--- src/rtl/fifo_pkg.sv ---
// fifo_pkg: shared helpers, read-mode constants and parameter legality checks for the FIFO family.
package fifo_pkg;
  localparam int FIFO_MODE_STD = 0;
  localparam int FIFO_MODE_FWFT = 1;
  function automatic int clog2(input int n);
    int r;
    r = 0;
    while ((1 << r) < n) r++;
    return r;
  endfunction
  function automatic bit depth_ok(input int depth);
    return depth >= 4 && (depth & (depth - 1)) == 0;
  endfunction
  function automatic bit thresh_ok(input int depth, input int ae, input int af);
    return ae >= 0 && ae < af && af <= depth;
  endfunction
endpackage

--- src/rtl/fifo_ram.sv ---
// fifo_ram: DEPTH x DATA_WIDTH storage, synchronous write port and asynchronous read port.
module fifo_ram #(
  parameter int DATA_WIDTH = 8,
  parameter int DEPTH = 64,
  parameter int ADDR_WIDTH = 6
) (
  input  logic                  clk,
  input  logic                  we,
  input  logic [ADDR_WIDTH-1:0] waddr,
  input  logic [DATA_WIDTH-1:0] wdata,
  input  logic [ADDR_WIDTH-1:0] raddr,
  output logic [DATA_WIDTH-1:0] rdata
);
  logic [DATA_WIDTH-1:0] mem [DEPTH];
  always_ff @(posedge clk)
    if (we) mem[waddr] <= wdata;
  assign rdata = mem[raddr];
endmodule

--- src/rtl/sync_fifo.sv ---
// sync_fifo: single-clock FIFO with optional first-word-fall-through, threshold flags,
// fill level and sticky overflow/underflow.
module sync_fifo import fifo_pkg::*; #(
  parameter int DATA_WIDTH = 8,
  parameter int DEPTH = 64,
  parameter int PTR_WIDTH = clog2(DEPTH),
  parameter int FWFT = FIFO_MODE_STD,
  parameter int AF_THRESH = DEPTH - 4,
  parameter int AE_THRESH = 4
) (
  input  logic                  clk,
  input  logic                  rst,
  input  logic                  w_en,
  input  logic [DATA_WIDTH-1:0] din,
  input  logic                  r_en,
  output logic [DATA_WIDTH-1:0] dout,
  output logic                  full,
  output logic                  empty,
  output logic                  almost_full,
  output logic                  almost_empty,
  output logic [PTR_WIDTH:0]    count,
  output logic                  overflow,
  output logic                  underflow
);
  localparam logic [PTR_WIDTH:0] DEPTH_C = (PTR_WIDTH+1)'(DEPTH);
  localparam logic [PTR_WIDTH:0] AF_C = (PTR_WIDTH+1)'(AF_THRESH);
  localparam logic [PTR_WIDTH:0] AE_C = (PTR_WIDTH+1)'(AE_THRESH);
  if (!depth_ok(DEPTH)) begin : g_bad_depth
    $error("sync_fifo: DEPTH must be a power of two and at least 4");
  end
  if (!thresh_ok(DEPTH, AE_THRESH, AF_THRESH)) begin : g_bad_thresh
    $error("sync_fifo: need 0 <= AE_THRESH < AF_THRESH <= DEPTH");
  end
  if (FWFT != FIFO_MODE_STD && FWFT != FIFO_MODE_FWFT) begin : g_bad_mode
    $error("sync_fifo: FWFT must be 0 or 1");
  end
  logic [PTR_WIDTH:0] wptr, rptr;
  logic [DATA_WIDTH-1:0] rdata, dout_q;
  logic we, re;
  assign count = wptr - rptr;
  assign full = count == DEPTH_C;
  assign empty = count == '0;
  assign almost_full = count >= AF_C;
  assign almost_empty = count <= AE_C;
  // rst gates the RAM write here because the RAM port has no reset of its own
  assign we = w_en && !full && !rst;
  assign re = r_en && !empty && !rst;
  fifo_ram #(.DATA_WIDTH(DATA_WIDTH), .DEPTH(DEPTH), .ADDR_WIDTH(PTR_WIDTH)) u_ram (
    .clk(clk),
    .we(we),
    .waddr(wptr[PTR_WIDTH-1:0]),
    .wdata(din),
    .raddr(rptr[PTR_WIDTH-1:0]),
    .rdata(rdata)
  );
  always_ff @(posedge clk)
    if (rst) begin
      wptr <= '0;
      rptr <= '0;
      overflow <= 1'b0;
      underflow <= 1'b0;
      dout_q <= '0;
    end else begin
      if (we) wptr <= wptr + 1'b1;
      if (re) rptr <= rptr + 1'b1;
      if (w_en && full) overflow <= 1'b1;
      if (r_en && empty) underflow <= 1'b1;
      if (re) dout_q <= rdata;
    end
  assign dout = (FWFT == FIFO_MODE_FWFT) ? rdata : dout_q;
endmodule

--- config.mk ---
export PLATFORM = asap7
export DESIGN_NAME = sync_fifo
export DESIGN_NICKNAME = d
export VERILOG_FILES = /design/src/rtl/fifo_pkg.sv /design/src/rtl/fifo_ram.sv /design/src/rtl/sync_fifo.sv
export SDC_FILE = /design/constraint.sdc
export NUM_CORES = 1
export LEC_CHECK = 0
export BUFFER_PORTS_ARGS = -buffer_cell BUFx2_ASAP7_75t_R
export CORE_MARGIN = 1.5
export CORE_UTILIZATION = 35
export CORNER = TC
export CTS_CLUSTER_SIZE = 10
export DETAILED_ROUTE_END_ITERATION = 8
export PLACE_DENSITY = 0.56
export SYNTH_ARGS = -nofsm -noshare
export SYNTH_HDL_FRONTEND = slang
export SYNTH_SLANG_ARGS = --single-unit
export TNS_END_PERCENT = 5
--- constraint.sdc ---
# times in ps, capacitances in fF
create_clock -name clk -period 570 [get_ports clk]
set_clock_uncertainty 5 [all_clocks]
set_input_delay 57 -clock clk [delete_from_list [all_inputs] [get_ports clk]]
set_output_delay 57 -clock clk [all_outputs]
set_load 1 [all_outputs]
### After elaboration in Yosys (flattened, before gate mapping)

Memories as Yosys holds them, arrays and structs flattened. A register that Yosys moved wholly into a read port is not among the register bits.
Cells that the tools add are included.

| word-level totals | value |
|---|---|
| register bits | 16 |
| memory bits (writable) | 512 |
| input port bits | 12 |
| output and inout bits | 21 |
| word-level logic and storage cells | 23 |
| memories kept | 1 |

| operators by class | value |
|---|---|
| add/sub/neg operators | 3 |
| $lt $le $gt $ge | 2 |
| equality and inequality tests | 1 |
| mux-type cells | 2 |
| reductions and logical operators | 10 |

Memory list:

| name | depth | width | rd ports | clocked after Yosys merged registers in | write ports | line | text |
|---|---|---|---|---|---|---|---|
| u_ram.mem | 64 | 8 | 1 | 1 | 1 | fifo_ram.sv:14 | `logic [DATA_WIDTH-1:0] mem [DEPTH];` |

Operator list:

| kind | number |
|---|---|
| $add 7x1->7 const B | 2 |
| $eq 7x7->1 const B | 1 |
| $ge 7x6->1 const B | 1 |
| $le 7x3->1 const B | 1 |
| $logic_not 7->1 | 1 |
| $sub 7x7->7 | 1 |
| $logic_and 1x1->1 | 6 |
| $logic_not 1->1 | 3 |
| $mux 1 | 2 |

### Depth between registers and ports, before layout

Gate-level depths: netlist (run 1).

| depth | value |
|---|---|
| word-level depth | 7 |
| depth in mapped cells | 17 |
| mapped depth without buffers | 11 |

### Cells and area by module

Synthesis (run 1) repeated with hierarchy kept, for this count alone.

| unflattened totals | value |
|---|---|
| cell total of the unflattened synthesis | 2990 |
| area, all modules | 373.598 um2 |

Modules (own cells, without submodules):

| module | times used | cells each | area each (um2) | seq. area each (um2) |
|---|---|---|---|---|
| fifo_ram | 1 | 2753 | 344.759 | 149.299 |
| sync_fifo | 1 | 237 | 28.839 | 6.998 |

### Worst setup path after synthesis (run 1)

Ideal clock, no wire load.

| timing | value |
|---|---|
| path kind | register -> register |
| from | register rptr[0] |
| to | memory u_ram.mem[47][0] |
| setup time | 20.0 ps |
| arrival | 541.6 ps |
| data required time | 545.0 ps |
| path slack | 3.3 ps |
| stages on the path, launching flop included | 18 |
| buffers on the path | 6 |
| clock period less this slack | 566.7 ps |
| path through | DFFHQNx1 -> INVx1 -> BUFx2 -> BUFx2 -> BUFx2 -> AND2x2 -> FAx1 -> MAJx2 -> MAJx2 -> XNOR2x2 -> INVx1 -> OR5x2 -> BUFx6f -> OA21x2 -> BUFx6f -> BUFx12f -> NAND2x2 -> AO21x1 |

| on the way | value |
|---|---|
| word-level cells in the longest chain between the ends | 7 |

RTL lines:

| item | line | text |
|---|---|---|
| from (decl) | sync_fifo.sv:37 | `logic [PTR_WIDTH:0] wptr, rptr;` |
| from (signal assigned) | sync_fifo.sv:65 | `if (re) rptr <= rptr + 1'b1;` |
| $sub 7x7->7 | sync_fifo.sv:40 | `assign count = wptr - rptr;` |
| net count[4] | sync_fifo.sv:21 | `output logic [PTR_WIDTH:0] count,` |
| $eq 7x7->1 | sync_fifo.sv:41 | `assign full = count == DEPTH_C;` |
| $logic_not 1->1 | sync_fifo.sv:46 | `assign we = w_en && !full && !rst;` |
| $logic_and 1x1->1 (2 in a row) | sync_fifo.sv:46 |  |
| $mux 1 | fifo_ram.sv:16 | `if (we) mem[waddr] <= wdata;` |
| $mux 1 (implied by the code) | fifo_ram.sv:16 |  |
| to (decl) | fifo_ram.sv:14 |  |

The timed path passes the listed nets, and every way through them passes these cells.

### Final worst setup path (run 1)

| timing | value |
|---|---|
| from | register rptr[0] |
| to | memory u_ram.mem[58][3] |

| on the way | value |
|---|---|
| word-level cells in the longest chain between the ends | 7 |

RTL lines:

| item | line |
|---|---|
| $sub 7x7->7 | sync_fifo.sv:40 |
| $eq 7x7->1 | sync_fifo.sv:41 |
| $logic_not 1->1 | sync_fifo.sv:46 |
| $logic_and 1x1->1 (2 in a row) | sync_fifo.sv:46 |
| $mux 1 | fifo_ram.sv:16 |
| $mux 1 (implied by the code) | fifo_ram.sv:16 |

Every way passes these cells.

==> impl_metrics.env, run 1 <==
export IMPL_outcome="completed"
export IMPL_critPathArrivalTime_ps=646
export IMPL_slew_headroom_pct=27.50
export IMPL_dieWidth_um=36.48
export IMPL_clkLatencyLatePin_ps=107
export IMPL_combPwrFrac_pct=23.9
export IMPL_fin_crit_sh_pct=98.02
export IMPL_initial_utilization_pct=35.33
export IMPL_cp_slowest_stage_delay_ps=89
export IMPL_synth_cell_types=46
export IMPL_nets=3194
export IMPL_clk_pin_slew_ps=13
export IMPL_synth_area_top_cells="DFFHQNx1, AO21x1, AND3x1, NAND2x1, OA21x2"
export IMPL_dp_slack_ps=21.98
export IMPL_yosysSeqAreaShare_pct=39.85
export IMPL_leakagePower_uw=0.4177
export IMPL_ys_warn_count=1
export IMPL_synth_area_leader_cell="DFFHQNx1"
export IMPL_cts_tree="built"
export IMPL_dp_cells=3420
export IMPL_dr_wl_m3_um=5187
export IMPL_synth_top_area_share_pct=39.85
export IMPL_rows=123
export IMPL_critPathLaunchType="flop"
export IMPL_grt_max_degree=118
export IMPL_slowest_stage="OA211x2"
export IMPL_netlist_area_um2=392.2
export IMPL_die_h_um=36.48
export IMPL_pwr_share_clk_pct=37.8
export IMPL_setup_slack_ps=11.30
export IMPL_p_switching_uw=883.0
export IMPL_htreeDepth=2
export IMPL_whs_ps=9.577
export IMPL_synthCells=3277
export IMPL_synth_async_reset_ratio_pct=0
export IMPL_peakVddDrop_mv=3.344
export IMPL_layout_commonest_cell="AO21x1"
export IMPL_drt_iter0_markers=601
export IMPL_seq_power_share_pct=38.3
export IMPL_detailed_place_hpwl_um=6527
export IMPL_worst_slew_pin_transition_ps=232.0
export IMPL_overflow=0
export IMPL_syn_nets=3290
export IMPL_cts_buffers=59
export IMPL_wl_m2_um=4434
export IMPL_wl_m4_um=889
export IMPL_finalMaxSlewViolations=0
export IMPL_n_fill_cell=5342
export IMPL_required_ps=658
export IMPL_intPower_uw=2303
export IMPL_p_sw_share_pct=27.72
export IMPL_maxCapViolations=0
export IMPL_first_global_vias=24240
export IMPL_grtUsageTotal_pct=9.323
export IMPL_wl_per_cell_um=3.038
export IMPL_synth_seq_cells=536
export IMPL_crit_chain="INVx4 -> AND2x2 -> FAx1 -> MAJx2 -> MAJx2 -> XNOR2x2 -> INVx1 -> OR5x2 -> OA211x2 -> BUFx6f -> BUFx3 -> AND3x1 -> AO21x1"
export IMPL_min_path_type="input pin to flop"
export IMPL_avgSynthCellArea_um2=0.1197
export IMPL_path_common_cell="MAJx2"
export IMPL_hold_viol_final=0
export IMPL_port_buffers=32
export IMPL_place_gp_congestion=0.5773
export IMPL_grt_first_pass_wirelength_um=15290
export IMPL_die_area_um2=1330
export IMPL_critPathKind="flop to flop"
export IMPL_p_per_area_nw_per_um2=7744
export IMPL_cts_root_buf="BUFx8"
export IMPL_cts_setup_buffers=0
export IMPL_cp_end_kind="flop"
export IMPL_final_core_util_pct=37.06
export IMPL_max_freq_mhz=1790
export IMPL_rsz0062_at_grt="yes"
export IMPL_fin_cells=3515
export IMPL_clockBufferDepth=3
export IMPL_synth_flop_cell="DFFHQNx1"
export IMPL_drc=0
export IMPL_crit_fanout=22
export IMPL_layout_common_cells="AO21x1, DFFHQNx1, INVx1"
export IMPL_core_area_um2=1110
export IMPL_drt_pass1_iter_count=4
export IMPL_period_needed_ps=558.7
export IMPL_n_antenna_cell=0
export IMPL_drt_total_wl_um=10680
export IMPL_setup_violations_final=0
export IMPL_clock_sinks=536
export IMPL_num_vias=28420
export IMPL_area_growth_pct=4.892
export IMPL_antenna_left=0
export IMPL_ios=33
export IMPL_drive_gt1_share_pct=26.54
export IMPL_via_per_inst=8.086
[cell families after synthesis]
logic type | after synthesis | share of synthesized area (%)
flops | 536 | 39.85
compound gates | 1036 | 26.60
xor+xnor | 13 | 0.5316
fa+ha+maj | 4 | 0.1561
buf+inv | 744 | 11.28
simple gates | 944 | 21.58
[layer usage]
layer | GRT usage [%] | vias up | part of all wire, %
M3 | 19.10 | 1419 | 49
M6 | 0 | 0 | 0
M7 | 0 | - | 0
M2 | 22.98 | 16110 | 42
M1 | - | 10740 | -
M4 | 1.938 | 152 | 8.3
M5 | 1.148 | 2 | 1.6
[stage by stage]
step	area [um2]	setup TNS (ps)	power, uW
after floorplan	392.2	0	1868
after global placement	389.0	0	1994
after detailed placement	389.0	0	1994
after CTS	410.1	0	3176
after global routing	411.4	-4.465	3261
final	411.4	0	3186
[registers in the layout, summed over array words and instances (netlist names)]
signal,count
wptr,7
u_ram.mem,512
underflow,1
overflow,1
rptr,7
dout,8
[cell type report]
cell class | count | area (um2) | area share, %
multi-input combinational | 1997 | 191.7 | 46.60
sequential | 536 | 156.4 | 38.01
clock buffer | 86 | 20.66 | 5.022
inverter | 454 | 20.15 | 4.898
timing repair buffer | 133 | 13.43 | 3.264
tap | 308 | 8.981 | 2.183
clock inverter | 1 | 0.07290 | 0.01772
[Yosys cell counts, drive strengths merged, types with 7 or more instances]
cell	count
XNOR2	9
AO22	15
AND4	9
AND2	164
AO21	572
OR4	17
AOI22	14
AOI211	10
OAI21	12
OR5	8
OA21	217
AO221	25
NAND2	288
OR3	65
INV	454
NOR2	17
BUF	290
AND3	363
OR2	9
DFFHQN	536
AOI21	7
OA211	148
[path summary, 6_finish.rpt]
check                   startpoint          endpoint  slack (ps)  depth (start not counted)
setup / recovery           rptr[0]  u_ram.mem[58][3]          11                         13
hold / removal                 rst           rptr[2]          10                          3
setup reg to reg           rptr[0]  u_ram.mem[58][3]          11                         13
hold reg to reg   u_ram.mem[56][1]  u_ram.mem[56][1]          60                          2
[critical path: cells and delay by family, from the launching register on]
kind            cells  cell delay, ps
simple gates        3             118
flops               1              75
xor+xnor            1              32
buf+inv             4              98
compound gates      2             112
fa+ha+maj           3              92
[power groups by stage]
stage	clock network [uW]	logic, uW	registers, uW
after floorplan	0	623	1240
after global placement	0	743	1250
after detailed placement	0	744	1250
after CTS	1210	746	1220
after global routing	1250	791	1220
final	1200	762	1220
[timing repair]
item	CTS	global route
hold endpoints to repair	11	0
setup endpoints to repair	1	6
hold buffers	5	0
pin swaps	0	0
resized for setup	1	2
cloned	0	1
Note: power is estimated with default switching activity, not from simulation.
==> run 2: changes to the inputs <==
--- a/config.mk
+++ b/config.mk
@@ -12,6 +12,8 @@
 export CTS_CLUSTER_SIZE = 10
 export DETAILED_ROUTE_END_ITERATION = 8
 export PLACE_DENSITY = 0.56
+export RECOVER_POWER = 50
+export SLEW_MARGIN = 15
 export SYNTH_ARGS = -nofsm -noshare
 export SYNTH_HDL_FRONTEND = slang
 export SYNTH_SLANG_ARGS = --single-unit
==> impl_metrics.env, run 2 (same netlist as run 1, synthesis figures left out) <==
export IMPL_cts_setup_buffers=0
export IMPL_drt_total_wl_um=10640
export IMPL_critPathLaunchType="flop"
export IMPL_peakVddDrop_mv=3.340
export IMPL_clk_pin_slew_ps=13
export IMPL_grt_max_degree=118
export IMPL_cts_tree="built"
export IMPL_nets=3193
export IMPL_whs_ps=10.82
export IMPL_max_freq_mhz=1796
export IMPL_path_delay_family="simple AND/OR/NAND/NOR gates"
export IMPL_fin_area_um2=410.8
export IMPL_largest_register_ff_count=512
export IMPL_leakagePower_uw=0.4161
export IMPL_period_needed_ps=556.7
export IMPL_rsz0062_at_grt="yes"
export IMPL_p_sw_share_pct=27.69
export IMPL_via_per_inst=8.075
export IMPL_dp_cells=3420
export IMPL_critPathKind="flop to flop"
export IMPL_dieWidth_um=36.48
export IMPL_slew_headroom_pct=30.88
export IMPL_critPathArrivalTime_ps=644
export IMPL_seq_power_share_pct=38.5
export IMPL_clkLatencyLatePin_ps=106
export IMPL_hold_viol_final=0
export IMPL_detailed_place_hpwl_um=6527
export IMPL_place_gp_congestion=0.5773
export IMPL_min_path_type="input pin to flop"
export IMPL_num_vias=28380
export IMPL_port_buffers=32
export IMPL_fin_crit_sh_pct=97.67
export IMPL_clockBufferDepth=3
export IMPL_ios=33
export IMPL_drt_pass1_iter_count=4
export IMPL_path_common_cell="MAJx2"
export IMPL_p_total_uw=3176
export IMPL_grt_first_pass_wirelength_um=15290
export IMPL_cp_slowest_stage_delay_ps=89
export IMPL_finalMaxSlewViolations=0
export IMPL_first_global_vias=24240
export IMPL_area_growth_pct=4.732
export IMPL_rows=123
export IMPL_slowest_stage="OA211x2"
export IMPL_drive_gt1_share_pct=26.42
export IMPL_n_antenna_cell=0
export IMPL_htreeDepth=2
export IMPL_cts_root_buf="BUFx8"
export IMPL_pwr_share_clk_pct=37.8
export IMPL_antenna_left=0
export IMPL_outcome="completed"
export IMPL_p_per_area_nw_per_um2=7732
export IMPL_layout_commonest_cell="AO21x1"
export IMPL_required_ps=657
export IMPL_p_switching_uw=879.5
export IMPL_intPower_uw=2296
export IMPL_clock_sinks=536
export IMPL_crit_chain="INVx4 -> AND2x2 -> FAx1 -> MAJx2 -> MAJx2 -> XNOR2x2 -> INVx1 -> OR5x2 -> OA211x2 -> BUFx6f -> BUFx3 -> AND3x1 -> AO21x1"
export IMPL_path_buf_inv=4
export IMPL_cp_end_kind="flop"
export IMPL_drc=0
export IMPL_wl_per_cell_um=3.026
export IMPL_worst_slew_pin_transition_ps=221.2
export IMPL_cts_buffers=59
export IMPL_layout_common_cells="AO21x1, DFFHQNx1, INVx1"
export IMPL_fin_cells=3514
export IMPL_place_area_um2=389.0
export IMPL_core_area_um2=1110
export IMPL_maxCapViolations=0
export IMPL_setup_violations_final=0
export IMPL_crit_fanout=22
export IMPL_overflow=0
export IMPL_die_h_um=36.48
export IMPL_initial_utilization_pct=35.33
export IMPL_grtUsageTotal_pct=9.323
export IMPL_top_register="u_ram.mem"
export IMPL_combPwrFrac_pct=23.7
export IMPL_drt_iter0_markers=627
export IMPL_die_area_um2=1330
run 2: cell count changes in the layout (fill, tap and decap cells not counted), sizes merged:
cell,before,now
BUF,219,218
run 2: cell type report:
class,instances,area [um2]
clock inverters,1,0.07290
well taps,308,8.981
repair buffers,132,12.89
flip-flops and latches,536,156.4
multi-input cells,1997,191.6
inverters,454,20.14
clock buffers,86,20.66
fillers,5347,699.3
run 2: final timing paths:
| kind | cells past startpoint | endpoint | slack [ps] | from |
|---|---|---|---|---|
| setup / recovery | 13 | u_ram.mem[58][3] | 13 | rptr[0] |
| hold / removal | 3 | rptr[2] | 11 | rst |
| setup reg to reg | 13 | u_ram.mem[58][3] | 13 | rptr[0] |
| hold reg to reg | 1 | dout[7] | 59 | dout[7] |
run 2: metrics by stage:
step	utilization, %	setup slack [ps]	TNS, ps
6_report	37.00	13.30	0
3_3_place_gp	35.04	31.88	0
5_1_grt	37.00	-3.719	-3.839
2_1_floorplan	-	3.316	0
3_5_place_dp	35.04	21.98	0
4_1_cts	36.95	3.569	0
run 2: metal layers:
metal	up-vias	routed length (um)	share of wire, %	global-route usage [%]
M1	10740	-	-	-
M2	16080	4489	42	22.98
M3	1426	5160	49	19.10
M4	129	817	7.7	1.938
M5	3	159	1.5	1.148
M6	0	7	0.066	0
M7	-	0	0	0
run 2: power by group through the flow:
| stage | Sequential, uW | Combinational (uW) | Clock, uW |
|---|---|---|---|
| 2_1_floorplan | 1240 | 623 | 0 |
| 3_3_place_gp | 1250 | 743 | 0 |
| 3_5_place_dp | 1250 | 744 | 0 |
| 4_1_cts | 1220 | 746 | 1210 |
| 5_1_grt | 1220 | 783 | 1250 |
| 6_report | 1220 | 753 | 1200 |
run 2: repair_timing:
| action | 4_1_cts | 5_1_grt |
|---|---|---|
| setup endpoints to repair | 1 | 4 |
| pin swaps | 0 | 0 |
| gates resized for setup | 1 | 2 |
| hold endpoints to repair | 11 | 0 |
| hold buffers | 5 | 0 |
run 2: tightest hold or removal path: stages:
cell      delay, ps
BUFx2            13
BUFx2            36
AOI211x1         18
